[config.mk]
export PLATFORM = ihp-sg13g2
export DESIGN_NAME = tx_access_scheduler
export DESIGN_NICKNAME = d
export VERILOG_FILES = /design/src/rtl/tx_access_scheduler.sv
export SDC_FILE = /design/constraint.sdc
export NUM_CORES = 1
export LEC_CHECK = 0
export BUFFER_PORTS_ARGS = -buffer_cell sg13g2_buf_2
export CORE_MARGIN = 20
export CORE_UTILIZATION = 45
export CTS_CLUSTER_SIZE = 6
export DETAILED_ROUTE_END_ITERATION = 10
export GPL_TIMING_DRIVEN = 1
export SETUP_SLACK_MARGIN = 0.05
export SYNTH_ARGS = -nofsm -noshare
export SYNTH_HDL_FRONTEND = slang
export SYNTH_SLANG_ARGS = --single-unit
[constraint.sdc]
create_clock -name clk -period 1.9 [get_ports clk]
set_input_delay 0.095 -clock clk [delete_from_list [all_inputs] [get_ports clk]]
set_output_delay 0.095 -clock clk [all_outputs]
set_load 0.1 [all_outputs]
[src/rtl/tx_access_scheduler.sv]
// Transmit-side medium access: carrier sense, DIFS/SIFS, backoff,
// ACK priority and ACK-timeout retransmission for the shared link.
module tx_access_scheduler #(
   parameter int CLK_FREQ         = 100_000_000,
   parameter int BIT_RATE         = 50000,
   parameter int SLOT_BITS        = 8,
   parameter int DIFS_SLOTS       = 2,
   parameter int SIFS_BITS        = 8,
   parameter int ACK_TIMEOUT_BITS = 256,
   parameter int MAX_RETRY        = 5
) (
   input  logic       clk,
   input  logic       rst,
   input  logic       cardet,
   input  logic       ack_needed,
   input  logic [7:0] ack_dest,
   input  logic       ack_received,
   input  logic       data_req,
   input  logic [7:0] data_dest,
   input  logic       tx_done,
   output logic       tx_start,
   output logic       tx_kind,
   output logic [7:0] tx_dest,
   output logic       data_done,
   output logic       data_fail,
   output logic [3:0] retry_cnt
);

   localparam int CPB  = CLK_FREQ / BIT_RATE;
   localparam int DW   = (CPB > 1) ? $clog2(CPB) : 1;
   localparam int DIFS = DIFS_SLOTS * SLOT_BITS;

   typedef enum logic [2:0] {
      S_IDLE,
      S_DIFS,
      S_BACKOFF,
      S_SEND,
      S_SIFS,
      S_WAIT_TX,
      S_WAIT_ACK
   } state_t;

   state_t      state_q;
   logic [DW-1:0] div_q;
   logic [7:0]  lfsr_q;
   logic        ack_pend_q;
   logic [7:0]  ack_dest_q;
   logic        armed_q;
   logic [7:0]  dest_q;
   logic        bcast_q;
   logic        data_act_q;
   logic [3:0]  retry_q;
   logic [7:0]  bo_q;
   logic        bo_ld_q;
   logic [15:0] tmr_q;
   logic [7:0]  slot_q;
   logic        tx_start_q;
   logic        tx_kind_q;
   logic [7:0]  tx_dest_q;
   logic        done_q;
   logic        fail_q;
   logic        tick;
   logic        ack_sent;

   // Contention window grows 3,7,15,... with retries, capped at 255
   function automatic logic [7:0] cw_of(input logic [3:0] r);
      if (r >= 4'd6) cw_of = 8'hFF;
      else           cw_of = 8'((9'd4 << r) - 9'd1);
   endfunction

   assign tick = (div_q == DW'(CPB - 1));

   assign ack_sent = (state_q == S_SIFS) && !cardet && tick &&
                     (tmr_q == 16'(SIFS_BITS - 1));

   assign tx_start  = tx_start_q;
   assign tx_kind   = tx_kind_q;
   assign tx_dest   = tx_dest_q;
   assign data_done = done_q;
   assign data_fail = fail_q;
   assign retry_cnt = retry_q;

   // Free-running bit-period divider
   always_ff @(posedge clk or negedge rst) begin
      if (!rst)      div_q <= '0;
      else if (tick) div_q <= '0;
      else           div_q <= div_q + 1'b1;
   end

   // Backoff random source, advances every clock
   always_ff @(posedge clk or negedge rst) begin
      if (!rst) lfsr_q <= 8'hA5;
      else      lfsr_q <= {lfsr_q[6:0],
                           lfsr_q[7] ^ lfsr_q[5] ^ lfsr_q[4] ^ lfsr_q[3]};
   end

   // Pending-ACK latch; a newer request overwrites the destination
   always_ff @(posedge clk or negedge rst) begin
      if (!rst) begin
         ack_pend_q <= 1'b0;
         ack_dest_q <= 8'h00;
      end else if (ack_needed) begin
         ack_pend_q <= 1'b1;
         ack_dest_q <= ack_dest;
      end else if (ack_sent) begin
         ack_pend_q <= 1'b0;
      end
   end

   // Access FSM with registered transmitter and status outputs
   always_ff @(posedge clk or negedge rst) begin
      if (!rst) begin
         state_q    <= S_IDLE;
         armed_q    <= 1'b1;
         dest_q     <= 8'h00;
         bcast_q    <= 1'b0;
         data_act_q <= 1'b0;
         retry_q    <= 4'd0;
         bo_q       <= 8'h00;
         bo_ld_q    <= 1'b0;
         tmr_q      <= 16'd0;
         slot_q     <= 8'd0;
         tx_start_q <= 1'b0;
         tx_kind_q  <= 1'b0;
         tx_dest_q  <= 8'h00;
         done_q     <= 1'b0;
         fail_q     <= 1'b0;
      end else begin
         tx_start_q <= 1'b0;
         done_q     <= 1'b0;
         fail_q     <= 1'b0;
         if (!data_req) armed_q <= 1'b1;
         unique case (state_q)
            S_IDLE: begin
               if (ack_pend_q) begin
                  tmr_q   <= 16'd0;
                  state_q <= S_SIFS;
               end else if (data_req && armed_q) begin
                  dest_q     <= data_dest;
                  bcast_q    <= (data_dest == 8'h2A);
                  retry_q    <= 4'd0;
                  armed_q    <= 1'b0;
                  data_act_q <= 1'b1;
                  bo_ld_q    <= 1'b0;
                  tmr_q      <= 16'd0;
                  state_q    <= S_DIFS;
               end
            end
            S_DIFS: begin
               if (ack_pend_q) begin
                  tmr_q   <= 16'd0;
                  state_q <= S_SIFS;
               end else if (cardet) begin
                  tmr_q <= 16'd0;
               end else if (tick) begin
                  if (tmr_q == 16'(DIFS - 1)) begin
                     if (!bo_ld_q) begin
                        bo_q    <= lfsr_q & cw_of(retry_q);
                        bo_ld_q <= 1'b1;
                     end
                     slot_q  <= 8'd0;
                     state_q <= S_BACKOFF;
                  end else begin
                     tmr_q <= tmr_q + 16'd1;
                  end
               end
            end
            S_BACKOFF: begin
               if (ack_pend_q) begin
                  tmr_q   <= 16'd0;
                  state_q <= S_SIFS;
               end else if (cardet) begin
                  tmr_q   <= 16'd0;
                  state_q <= S_DIFS;
               end else if (bo_q == 8'h00) begin
                  state_q <= S_SEND;
               end else if (tick) begin
                  if (slot_q == 8'(SLOT_BITS - 1)) begin
                     slot_q <= 8'd0;
                     bo_q   <= bo_q - 8'd1;
                  end else begin
                     slot_q <= slot_q + 8'd1;
                  end
               end
            end
            S_SEND: begin
               tx_start_q <= 1'b1;
               tx_kind_q  <= 1'b0;
               tx_dest_q  <= dest_q;
               state_q    <= S_WAIT_TX;
            end
            S_SIFS: begin
               if (cardet) begin
                  tmr_q <= 16'd0;
               end else if (tick) begin
                  if (tmr_q == 16'(SIFS_BITS - 1)) begin
                     tx_start_q <= 1'b1;
                     tx_kind_q  <= 1'b1;
                     tx_dest_q  <= ack_dest_q;
                     state_q    <= S_WAIT_TX;
                  end else begin
                     tmr_q <= tmr_q + 16'd1;
                  end
               end
            end
            S_WAIT_TX: begin
               if (tx_done) begin
                  tmr_q <= 16'd0;
                  if (tx_kind_q) begin
                     state_q <= data_act_q ? S_DIFS : S_IDLE;
                  end else if (bcast_q) begin
                     done_q     <= 1'b1;
                     data_act_q <= 1'b0;
                     state_q    <= S_IDLE;
                  end else begin
                     state_q <= S_WAIT_ACK;
                  end
               end
            end
            S_WAIT_ACK: begin
               if (ack_received) begin
                  done_q     <= 1'b1;
                  data_act_q <= 1'b0;
                  state_q    <= S_IDLE;
               end else if (tick) begin
                  if (tmr_q == 16'(ACK_TIMEOUT_BITS - 1)) begin
                     retry_q <= retry_q + 4'd1;
                     tmr_q   <= 16'd0;
                     if (retry_q >= 4'(MAX_RETRY)) begin
                        fail_q     <= 1'b1;
                        data_act_q <= 1'b0;
                        state_q    <= S_IDLE;
                     end else begin
                        bo_ld_q <= 1'b0;
                        state_q <= S_DIFS;
                     end
                  end else begin
                     tmr_q <= tmr_q + 16'd1;
                  end
               end
            end
            default: state_q <= S_IDLE;
         endcase
      end
   end

endmodule

### After elaboration in Yosys (flattened, before gate mapping)

Cells that the tools add are included.

* bits in registers: 91
* bits in read-only memories: 0
* word-level logic and storage cells: 224
* memories kept: 0
* RAM bits: 0
* bits in latches: 0
* bits of input ports: 23

* shift-type cells: 1
* div/mod/pow operators: 0
* muxes and demuxes: 121
* magnitude comparators: 2
* reduce and logical (&&, ||, !) cells: 23
* equal/unequal tests: 47
* $mul: 0
* bitwise operators: 5
* add/sub/neg operators: 6

Operators by type and width (count)
* 16-bit 2-to-1 mux: 15
* 8-bit 2-to-1 mux: 29
* 16-bit one-hot mux with 6 select lines: 1
* 3-bit 2-to-1 mux: 18
* 8-bit one-hot mux with 2 select lines: 3
* 1-bit 2-to-1 mux: 42
* 2-bit inequality test (second input constant): 21
* 11-bit AND reduction: 3
* 3-bit inequality test (second input constant): 10
* 3-bit one-hot mux with 7 select lines: 1
* 4-bit 2-to-1 mux: 5
* 9-bit AND reduction: 2
* 16-bit by 1-bit adder with 16-bit output (second input constant): 1
* 16-bit by 3-bit equality test with 1-bit output (second input constant): 1
* 16-bit by 4-bit equality test with 1-bit output (second input constant): 1
* 16-bit by 8-bit equality test with 1-bit output (second input constant): 1
* 8-bit by 1-bit subtractor with 8-bit output (second input constant): 2
* 4-bit inequality test (second input constant): 3
* 11-bit by 1-bit adder with 11-bit output (second input constant): 1
* 11-bit equality test (second input constant): 1
* 11-bit 2-to-1 mux: 1
* 10-bit AND reduction: 1
* 3-bit equality test (second input constant): 3
* 8-bit by 1-bit adder with 8-bit output (second input constant): 1
* other kinds (24): 38

### Depth between registers and ports, before layout

Gate-level depths: netlist (run 1).

* depth in word-level cells: 16
* depth in mapped cells: 9
* mapped depth without buffers: 6

### Worst setup path before layout (run 1)

Ideal clock, no wire load.

* kind: register to register
* start: reg div_q[0]
* end: reg bo_q[3]
* data arrival time: 1.275 ns
* cell stages (with the launch flop): 9
* slack: 0.497 ns
* library setup time: 0.128 ns
* required time: 1.772 ns
* cells stage by stage: dfrbpq_1 nand4_1 nor4_2 buf_8 nand2_2 nor4_2 buf_8 o21ai_1 a22oi_1

* word-level cells in the longest chain between the ends: 3

Ends and longest elaborated chain
* from (decl): line 44 `logic [DW-1:0] div_q;`
* from (signal assigned): line 87 `else div_q <= div_q + 1'b1;`
* 11-bit equality test (*): line 71 `assign tick = (div_q == DW'(CPB - 1));`
* 2-bit inequality test (no line)
* 11-bit AND reduction (no line) (*)
* to (signal assigned): line 158 `bo_q <= lfsr_q & cw_of(retry_q);`
* to (signal assigned): line 180 `bo_q <= bo_q - 8'd1;`
* to (decl): line 53 `logic [7:0] bo_q;`

Every way passes the cells marked *; elsewhere a longest branch is shown, timed or not.
A chain may end at the register's enable or synchronous reset.

### Worst setup path after layout (run 1)

* start: reg tmr_q[4]
* end: reg tmr_q[5]

* word-level cells in the longest chain between the ends: 6

Ends and longest elaborated chain
* from (decl): line 55 `logic [15:0] tmr_q;`
* from (signal assigned): line 164 `tmr_q <= tmr_q + 16'd1;`
* from (signal assigned): line 202 `tmr_q <= tmr_q + 16'd1;`
* from (signal assigned): line 238 `tmr_q <= tmr_q + 16'd1;`
* 16-bit by 1-bit adder with 16-bit output: line 164, 202, 238
* 16-bit 2-to-1 mux: line 156 `if (tmr_q == 16'(DIFS - 1)) begin`
* 16-bit 2-to-1 mux: line 155 `end else if (tick) begin`
* 16-bit 2-to-1 mux: line 153 `end else if (cardet) begin`
* 16-bit 2-to-1 mux: line 150 `if (ack_pend_q) begin`
* 16-bit one-hot mux with 6 select lines: line 133 `unique case (state_q)`

Parallel ways exist; a longest one is shown, timed or not. The select of a mux whose other input is x is not followed.

==> metrics.md, run 1 <==
| Metric | Value |
|---|---|
| Slowest CP cell | `nor4_1` |
| Type of the tightest min-delay check | `in2reg` |
| Largest net degree at the start of global routing | `17` |
| Max-fanout violation count | `1` |
| Pin slew with the least headroom to its limit | `366 ps` |
| Num ports | `39` |
| Total of warnings raised by yosys | `1` |
| Switching power of the nets | `0.702 mW` |
| Worst R2R Setup Slack | `190 ps` |
| Die Height | `179 um` |
| Drt drc | `0` |
| Post-Syn Area | `0.00871 mm2` |
| CP max stage delay | `310 ps` |
| Nets | `619` |
| Mapped Cells | `517` |
| Peak supply drop | `0.00836 V` |
| Clock root cell | `buf_8` |
| Fin crit period | `1710 ps` |
| Row cnt | `36` |
| Detail Placement HPWL | `11000 um` |
| Initial antenna violation count | `0` |
| Vias per cell | `6.49` |
| WS Path Type | `reg2reg` |
| CTS Sinks | `91` |
| Antenna Cells | `0` |
| Vias | `3888` |
| Failing checks | `fanout limit` |
| First-pass GRT wire length | `24400 um` |
| FILL cells | `1006` |
| Total global-route track usage | `6.61%` |
| Switching part of the total power | `15.1%` |
| Initial Utilization | `46.2%` |
| Die footprint | `0.0321 mm2` |
| Number of DRC markers in iteration 0 | `164` |
| Count of final setup violators | `0` |
| Final ANT Viol Nets | `0` |
| Critical-path maximum fanout | `8` |
| Syn_nets | `540` |
| TNS Setup | `0 ps` |
| Clock Skew | `5.02 ps` |
| Worst skew pair latency | `290 ps` |
| Fmax | `585 MHz` |
| Share of layout cells above drive strength 1 | `10.7%` |
| TritonCTS Buffers | `17` |
| GP Congestion | `0.506` |
| Max clock buf depth | `2` |
| CTS tree | `built` |
| Status | `finished with violations` |
| Internal power | `3.94 mW` |
| CP required | `2060 ps` |
| Top cells by area in the synthesized netlist | `dfrbpq_1 (51%), mux2_1 (7.3%), o21ai_1 (5.6%)` |
| Max-Cap Viols | `0` |
| Vias in the first global route | `3979` |
| Number of max-slew violations in the final report | `0` |
| Clock power frac | `39.8%` |
| Area grow syn2layout | `16.0%` |
| Synthesis-stage register bit count | `91` |
| Sequential-to-total area share from yosys stat | `51.2%` |
| RSZ-0062 raised after global routing | `false` |
| Synth Area per Inst | `16.9 um2` |
| DRT Wirelength | `15200 um` |
| IO buf count | `38` |
| Synth cell types | `32` |
| Pre-antenna DRT Iters | `4` |
| Die W | `179 um` |
| Wire per inst | `25.3 um` |
| Crit. End Element | `flip-flop` |
| Power density over the cells | `459 mW/mm2` |
| Pleak | `619 nW` |
| Comb power frac | `4.0%` |
| Number of H-tree levels | `4` |
| Synth top area share | `51.2%` |
| Reg clk slew, reported paths | `30 ps` |
| Fin. Hold Viols | `0` |
| Reg power frac | `56.2%` |
| Final worst path period share | `89.9%` |
| Tap cells | `0` |
| Worst Setup Start Kind | `flip-flop` |
| Worst-path cell chain | `nor4_1 -> nand4_1 -> nor4_1 -> or2_1 -> nor2_1 -> buf_1 -> o21ai_1` |
| Slew headroom | `85.4%` |
| CP arrival | `1860 ps` |
| Pwr Total | `4.64 mW` |
| Core ar. | `0.0189 mm2` |
| Total grt overflow | `0` |
| Top cell by count, worst path | `nor4_1` |
| Cell taking the most area after synthesis | `dfrbpq_1` |
## stage by stage
stage                     setup slack, ps  instances  hold slack (ps)  area [um2]  utilization, %
after floorplan                       497        517              156        8710               -
after global placement                197        557              238        9010            47.8
after detailed placement              137        557              242        9010            47.8
after CTS                             123        598             44.6       10100            53.5
after global routing                 53.4        599             56.7       10100            53.6
final                                 191        599             44.7       10100            53.6
## what timing repair did
item	in CTS	in global routing
hold buffers	19	0
setup buffers	0	1
gates resized for setup	0	1
hold endpoints to repair	19	0
setup endpoints to repair	0	21
## cells in the mapped netlist
library cell / instances
xnor2_1: 7
inv_1: 37
a21o_1: 9
xor2_1: 4
or2_1: 5
buf_4: 2
nor4_2: 5
nand4_1: 11
nor2_2: 1
buf_1: 28
and3_1: 7
a21oi_1: 41
nor4_1: 10
mux2_1: 35
buf_2: 6
or3_1: 2
nor3_1: 10
dfrbpq_1: 91
nand2_1: 24
nor2b_1: 10
a22oi_1: 21
buf_8: 2
and2_1: 15
nand2_2: 1
or4_1: 1
nor2b_2: 1
and4_1: 5
nand3b_1: 6
o21ai_1: 54
nor2_1: 36
nand2b_1: 8
nand3_1: 22
## power by group through the flow
| stage | sequential [mW] | combinational [mW] | clock (mW) |
|---|---|---|---|
| 2_1_floorplan | 2.63 | 0.0863 | 0 |
| 5_1_grt | 2.61 | 0.204 | 1.94 |
| 4_1_cts | 2.61 | 0.185 | 1.88 |
| 3_5_place_dp | 2.63 | 0.161 | 0 |
| 3_3_place_gp | 2.63 | 0.159 | 0 |
| 6_report | 2.61 | 0.185 | 1.85 |
## state kept, by name, summed over array words and instances, names as in the netlist
| register | count |
|---|---|
| tx_kind | 1 |
| tx_start | 1 |
| armed_q | 1 |
| tx_dest | 8 |
| state_q | 3 |
| dest_q | 8 |
| lfsr_q | 8 |
| bo_q | 8 |
| data_fail | 1 |
| ack_pend_q | 1 |
| retry_cnt | 4 |
| tmr_q | 16 |
| ack_dest_q | 8 |
| bo_ld_q | 1 |
| data_act_q | 1 |
| bcast_q | 1 |
| div_q | 11 |
| data_done | 1 |
| slot_q | 8 |
## kinds of logic (layout without fill, tap and decap cells)
group,after synthesis,count (layout),share of synthesized area [%]
flops,91,91,51.2
compound gates,125,125,13.8
buf+inv,75,157,6.14
mux,35,35,7.29
xor+xnor,11,11,1.83
simple gates,180,180,19.7
## worst paths after layout
| check | cells after the start | startpoint | to |
|---|---|---|---|
| setup / recovery | 7 | tmr_q[4] | tmr_q[5] |
| hold / removal | 3 | tx_done | data_done |
| setup reg to reg | 7 | tmr_q[4] | tmr_q[5] |
| hold reg to reg | 1 | lfsr_q[2] | lfsr_q[3] |
| max in group asynchronous | 3 | rst | bo_q[5] |
| min in group asynchronous | 1 | rst | tmr_q[10] |
## critical path, delay by kind of cell, from the launching register on
family,cells,cell delay (ps)
AOI/OAI and AO/OA,1,110
and+or+nand+nor,5,1090
DFF,1,230
buffers and inverters,1,150
## routing by layer
metal | GRT usage, % | up-vias | wire (um)
Metal5 | 0 | - | 11
Metal4 | 0.214 | 3 | 326
Metal3 | 10.4 | 63 | 6590
Metal2 | 16.5 | 1783 | 8240
Metal1 | - | 2039 | -
## cell type report
class	count	area, um2	share of cell area, %
Sequential cell	91	4460	44.1
Clock inverter	5	27.2	0.269
Inverter	37	201	1.99
Timing Repair Buffer	98	954	9.44
Clock buffer	17	749	7.41
Multi-Input combinational cell	351	3720	36.8
## layout by cell type, fill, tap and decap left out, types with 6 or more instances in the layout
master and instances:
and3_1 7, nor2_1 36, nand2b_1 8, a21o_1 9, a21oi_1 41, inv_1 42
o21ai_1 54, nand3_1 22, dlygate4sd3_1 19, nand3b_1 6, buf_1 40, nor3_1 10
nor4_1 10, buf_16 16, buf_2 39, and2_1 15, nor2b_1 10, mux2_1 35
a22oi_1 21, xnor2_1 7, nand2_1 24, dfrbpq_1 91, nand4_1 11
Power figures use the tool's default switching activity.
==> inputs of run 2 (changes only) <==
- ABC_AREA: unset -> 1
==> run 2 against run 1 <==
  * The flow still finishes with violations (fanout limit)
  * Synthesized area down 2.6%
  * Worst setup slack gained 65 ps
  * Final cell count is 9.7% higher
  * Non-clock buffer count fell by 1
  * Fmax up 3.9%
  * Sequential share of layout area grew 1.9 points
  * Critical path type unchanged
==> metrics.md, run 2 <==
| Metric | Value |
|---|---|
| Status | `finished with violations` |
| Failing checks | `fanout limit` |
| Die footprint | `0.0314 mm2` |
| Synth cell types | `33` |
| Fin crit period | `1640 ps` |
| Top cell by count, worst path | `nand2_1` |
| GP Congestion | `0.497` |
| DRT Wirelength | `14100 um` |
| Setup Buffers After CTS | `0` |
| Internal power | `3.75 mW` |
| Max clock buf depth | `2` |
| Critical path's top delay family | `simple AND/OR/NAND/NOR gates` |
| Vias | `3772` |
| Pre-antenna DRT Iters | `4` |
| RSZ-0062 raised after global routing | `false` |
| WS Path Type | `reg2reg` |
| Worst Setup Start Kind | `flip-flop` |
| Leading registers by flop count | `tmr_q x16, div_q x11` |
| Min Hold Slack | `67.0 ps` |
| Number of DRC markers in iteration 0 | `167` |
| PostCTS Resize Cnt | `0` |
| Switching power of the nets | `1.41 mW` |
| Peak supply drop | `0.0110 V` |
| Tap cells | `0` |
| CTS tree | `built` |
| Clock power frac | `21.6%` |
| Largest net degree at the start of global routing | `17` |
| Final worst path period share | `86.5%` |
| Die Height | `177 um` |
| Total grt overflow | `0` |
| Detail Placement HPWL | `11000 um` |
| Count leader, synth | `dfrbpq_1` |
| Vias per cell | `5.74` |
| Critical-path maximum fanout | `8` |
| Comb power frac | `23.3%` |
| Top cells by area in the synthesized netlist | `dfrbpq_1 (53%), nand2_1 (6.4%), nor2_1 (6.4%)` |
| Total of warnings raised by yosys | `1` |
| Worst R2R Start | `state_q[1]` |
| Nets | `677` |
| Slowest CP cell | `nor3_2` |
| Most common cell after layout, fill and taps aside | `dfrbpq_1` |
| Most frequent cells in the layout | `dfrbpq_1 (91), inv_1 (77), nor2_1 (75), nand2_1 (75), o21ai_1 (50)` |
| Synth top cells by count | `dfrbpq_1 (91), nand2_1 (75), nor2_1 (75), inv_1 (72), o21ai_1 (50)` |
| Fin. Hold Viols | `0` |
| TritonCTS Buffers | `17` |
| Clock root cell | `buf_4` |
| Fmax | `608 MHz` |
| Row cnt | `35` |
| Pin slew with the least headroom to its limit | `298 ps` |
| Slew headroom | `88.1%` |
| CP required | `2100 ps` |
| Most flops, register | `tmr_q` |
| Power density over the cells | `532 mW/mm2` |
| Mapped Cells | `552` |
| Initial Utilization | `46.9%` |
| CTS Hold Buffers Added | `24` |
| Max-Cap Viols | `0` |
| Num ports | `39` |
| First-pass GRT wire length | `23500 um` |
| CP arrival | `1850 ps` |
| Worst-path cell chain | `inv_1 -> nor3_2 -> nand2_1 -> nand2_1 -> nor2_1 -> nand2_1 -> nor2_1 -> nand2_2 -> buf_1 -> nor3_2 -> nand3_1 -> nand2_1 -> nor2b_1` |
| Number of max-slew violations in the final report | `0` |
| Initial antenna violation count | `0` |
| Antenna Cells | `0` |
| Drt drc | `0` |
| Crit. End Element | `flip-flop` |
| Switching part of the total power | `27.4%` |
| Cell taking the most area after synthesis | `dfrbpq_1` |
| Pleak | `580 nW` |
| Number of H-tree levels | `4` |
| Count of final setup violators | `0` |
| Total global-route track usage | `6.40%` |
| Worst R2R Setup Slack | `260 ps` |
| Area grow syn2layout | `14.3%` |
| Final ANT Viol Nets | `0` |
| Sequential-to-total area share from yosys stat | `52.5%` |
| Critical Path Start | `state_q[1]` |
| Synth top area share | `52.5%` |
| Reg clk slew, reported paths | `40 ps` |
| Post-Syn Area | `0.00848 mm2` |
| CTS Sinks | `91` |
| Core ar. | `0.0181 mm2` |
| End of the critical path | `tmr_q[15]` |
| Synthesis-stage register bit count | `91` |
| Worst skew pair latency | `330 ps` |
| Syn_nets | `575` |
| Synth Area per Inst | `15.4 um2` |
| TNS Setup | `0 ps` |
| Most common flop cell mapped by yosys | `dfrbpq_1` |
| Reg power frac | `55.0%` |
| Die W | `177 um` |
| R2R Path End | `tmr_q[15]` |
| Placed Instance Area | `0.00887 mm2` |
| Wire per inst | `21.5 um` |
| Critical path depth | `13` |
| Max-fanout violation count | `1` |
| CP max stage delay | `260 ps` |
| Design Area, Final | `0.00970 mm2` |
| Share of layout cells above drive strength 1 | `14.0%` |
| IO buf count | `38` |
| Pwr Total | `5.16 mW` |
| Clock Skew | `3.23 ps` |
| Buf/Inv on CP | `2` |
| Max FFs per register | `16` |
| Worst-case reg-to-reg path depth | `13` |
| Vias in the first global route | `3945` |
| Type of the tightest min-delay check | `in2reg` |
-- run 2: cells by family (layout without fill, tap and decap cells) --
family	after synthesis	count (layout)	share of synthesized area, %
muxes	8	8	1.71
buffers and inverters	94	199	7.76
xor gates and xnor gates	16	16	2.74
DFF	91	91	52.5
AOI/OAI and AO/OA	96	96	10.5
and+or+nand+nor	247	247	24.7
-- run 2: power by group through the flow --
stage               Clock (mW)  Combinational, mW  Sequential (mW)
finish                    1.12               1.20             2.84
CTS                       1.15               1.20             2.84
global placement             0               1.16             2.86
detailed placement           0               1.16             2.87
global route              1.22               1.33             2.85
floorplan                    0              0.688             3.09
-- run 2: cell type report --
class                           instances  area, um2
Multi-Input combinational cell        367       3370
Clock buffer                           17        392
Fill cell                            1003       8400
Timing Repair Buffer                   97       1000
Inverter                               80        454
Clock inverter                          5       27.2
Sequential cell                        91       4460
-- run 2: metrics by stage --
stage / std cells / util, % / setup WS [ps]
floorplan: 552 / - / 572
global placement: 610 / 49.0 / 342
detailed placement: 610 / 49.0 / 294
CTS: 656 / 53.5 / 267
global route: 657 / 53.6 / 77.5
finish: 657 / 53.6 / 256
-- run 2: layer usage --
layer | wire [um] | vias up | track usage (%)
Metal5 | 0 | - | 0
Metal4 | 267 | 0 | 0
Metal2 | 7520 | 1666 | 16.0
Metal3 | 6320 | 47 | 10.3
Metal1 | - | 2059 | -
-- run 2: worst min-delay path by stage --
stage               slack, ps  cells past startpoint    startpoint            end
global placement          230                      0     lfsr_q[3]      lfsr_q[4]
detailed placement        230                      0     lfsr_q[3]      lfsr_q[4]
global route               80                      3    ack_needed  ack_dest_q[4]
CTS                       0.4                      3  ack_received      data_fail
floorplan                 170                      2      data_req        armed_q
finish                     70                      4    ack_needed  ack_dest_q[4]
-- run 2: worst reg2reg max path, stage by stage (launching register included) --
cell      delay, ps
dfrbpq_1        240
inv_1           110
nor3_2          260
nand2_1         210
nand2_1          70
nor2_1           50
nand2_1          40
nor2_1           40
nand2_2          90
buf_1           150
nor3_2           70
nand3_1          50
nand2_1          60
nor2b_1          80
==> inputs of run 3 (changes only) <==
- CAP_MARGIN: unset -> 20
- GPL_TIMING_DRIVEN: 1 -> unset
- clock period: 1.9 -> 1.8 ns (I/O delays scaled with it)
==> run 3 against run 2 <==
  * The run still ends with fanout limit unresolved
  * Clock skew grew 5.7 ps
  * Total power is 6.4% higher
  * Flip-flop and latch count unchanged
  * Final cell count up 0.91%
  * Sequential power rose by 6%
  * Combinational power is 8% higher
  * Largest cell class unchanged
==> metrics.md, run 3 (synthesized netlist as in run 2, its figures left out) <==
| Metric | Value |
|---|---|
| Status | `finished with violations` |
| Failing checks | `fanout limit` |
| First-pass GRT wire length | `23500 um` |
| Min Hold Slack | `56.1 ps` |
| Tap cells | `0` |
| Nets | `683` |
| Fmax | `622 MHz` |
| Most common cell after layout, fill and taps aside | `dfrbpq_1` |
| Total global-route track usage | `6.44%` |
| IO buf count | `38` |
| Final WS setup | `193 ps` |
| Most flops, register | `tmr_q` |
| Number of H-tree levels | `4` |
| Wire per inst | `21.6 um` |
| GP Congestion | `0.505` |
| Switching part of the total power | `27.7%` |
| Initial antenna violation count | `0` |
| Area grow syn2layout | `15.0%` |
| RSZ-0062 raised after global routing | `false` |
| Drt drc | `0` |
| Pre-antenna DRT Iters | `4` |
| TNS Setup | `0 ps` |
| Share of layout cells above drive strength 1 | `13.9%` |
| Peak supply drop | `0.00674 V` |
| Clock power frac | `21.8%` |
| Row cnt | `35` |
| Type of the tightest min-delay check | `in2reg` |
| Die footprint | `0.0314 mm2` |
| Count of final setup violators | `0` |
| Initial Utilization | `46.9%` |
| Worst skew pair latency | `340 ps` |
| Switching power of the nets | `1.52 mW` |
| Vias in the first global route | `3970` |
| Max FFs per register | `16` |
| Fin. Hold Viols | `0` |
| Slowest CP cell | `dfrbpq_1` |
| Detail Placement HPWL | `11100 um` |
| Worst Setup Start Kind | `flip-flop` |
| Slew headroom | `90.5%` |
| Max clock buf depth | `2` |
| Number of DRC markers in iteration 0 | `127` |
| Fin crit period | `1610 ps` |
| Largest net degree at the start of global routing | `17` |
| Num ports | `39` |
| Power density over the cells | `563 mW/mm2` |
| Die W | `177 um` |
| Worst R2R Setup Slack | `190 ps` |
| Antenna Cells | `0` |
| Worst-path cell chain | `nor2_2 -> nand2_1 -> inv_2 -> nand2_1 -> nand2_2 -> nand2_1 -> nand2_1 -> nor2_1 -> nand2_2 -> buf_4 -> inv_2 -> nand2_1 -> inv_1 -> nor3_1` |
| Number of max-slew violations in the final report | `0` |
| CP arrival | `1810 ps` |
| Internal power | `3.97 mW` |
| FILL cells | `1021` |
| Pleak | `571 nW` |
| Die Height | `177 um` |
| Clock root cell | `buf_4` |
| TritonCTS Buffers | `17` |
| Clock Skew | `8.94 ps` |
| Max-fanout violation count | `1` |
| Crit. End Element | `flip-flop` |
| Vias | `3833` |
| Total grt overflow | `0` |
| Post-layout util | `53.9%` |
| Setup WS pre-CTS | `193 ps` |
| Comb power frac | `23.6%` |
| DRT Wirelength | `14300 um` |
| Critical-path maximum fanout | `7` |
| Leading registers by flop count | `tmr_q x16, div_q x11` |
| CP max stage delay | `230 ps` |
| Reg clk slew, reported paths | `40 ps` |
| Core ar. | `0.0181 mm2` |
| Finished Layout Cells | `663` |
| CP required | `2000 ps` |
| Final ANT Viol Nets | `0` |
| Final worst path period share | `89.3%` |
| Placed cell count | `612` |
| Pin slew with the least headroom to its limit | `238 ps` |
| Reg power frac | `54.6%` |
| Max-Cap Viols | `0` |
| CTS Sinks | `91` |
| Top cell by count, worst path | `nand2_1` |
| Vias per cell | `5.78` |
| WS Path Type | `reg2reg` |
| Most frequent cells in the layout | `dfrbpq_1 (91), inv_1 (77), nor2_1 (75), nand2_1 (75), o21ai_1 (50)` |
| CTS tree | `built` |
## run 3: metal layers
metal   track usage [%]  wire (um)
Metal5                0          0
Metal4                0        240
Metal3             10.4       6240
Metal2             15.9       7820
## run 3: what timing repair did
action / 4_1_cts / 5_1_grt
hold buffers: 26 / 0
setup buffers: 0 / 3
setup endpoints to repair: 0 / 12
endpoints found under the hold margin: 21 / 0
resized for setup: 0 / 1
## run 3: power by group through the flow
| stage | Combinational (mW) | Clock [mW] | Sequential [mW] |
|---|---|---|---|
| floorplan | 0.726 | 0 | 3.27 |
| global placement | 1.22 | 0 | 3.03 |
| detailed placement | 1.23 | 0 | 3.03 |
| CTS | 1.28 | 1.22 | 3.00 |
| global route | 1.42 | 1.29 | 3.01 |
| finish | 1.30 | 1.19 | 3.00 |
## run 3: metrics by stage
stage / power (mW) / instance area, um2
floorplan: 3.99 / 8480
global placement: 4.25 / 8890
detailed placement: 4.26 / 8890
CTS: 5.49 / 9730
global route: 5.72 / 9760
finish: 5.49 / 9760
## run 3: worst max-delay path, delay by kind of cell (launching register included)
family,cells,cell delay [ps]
flops,1,230
buf+inv,4,340
simple gates,10,900
## run 3: layout make-up
type / instances / area (um2) / area share [%]
sequential: 91 / 4460 / 45.7
inverter: 80 / 454 / 4.65
multi-input combinational: 367 / 3370 / 34.5
clock buffer: 17 / 392 / 4.02
clock inverter: 5 / 27.2 / 0.279
timing repair buffer: 103 / 1060 / 10.9
## run 3: path summary, 6_finish.rpt
path | start | end | depth (start not counted)
min in group asynchronous | rst | ack_dest_q[3] | 2
setup reg to reg | state_q[0] | tmr_q[3] | 14
max in group asynchronous | rst | tmr_q[11] | 4
hold reg to reg | lfsr_q[3] | lfsr_q[4] | 0
setup / recovery | state_q[0] | tmr_q[3] | 14
hold / removal | ack_needed | ack_dest_q[3] | 4
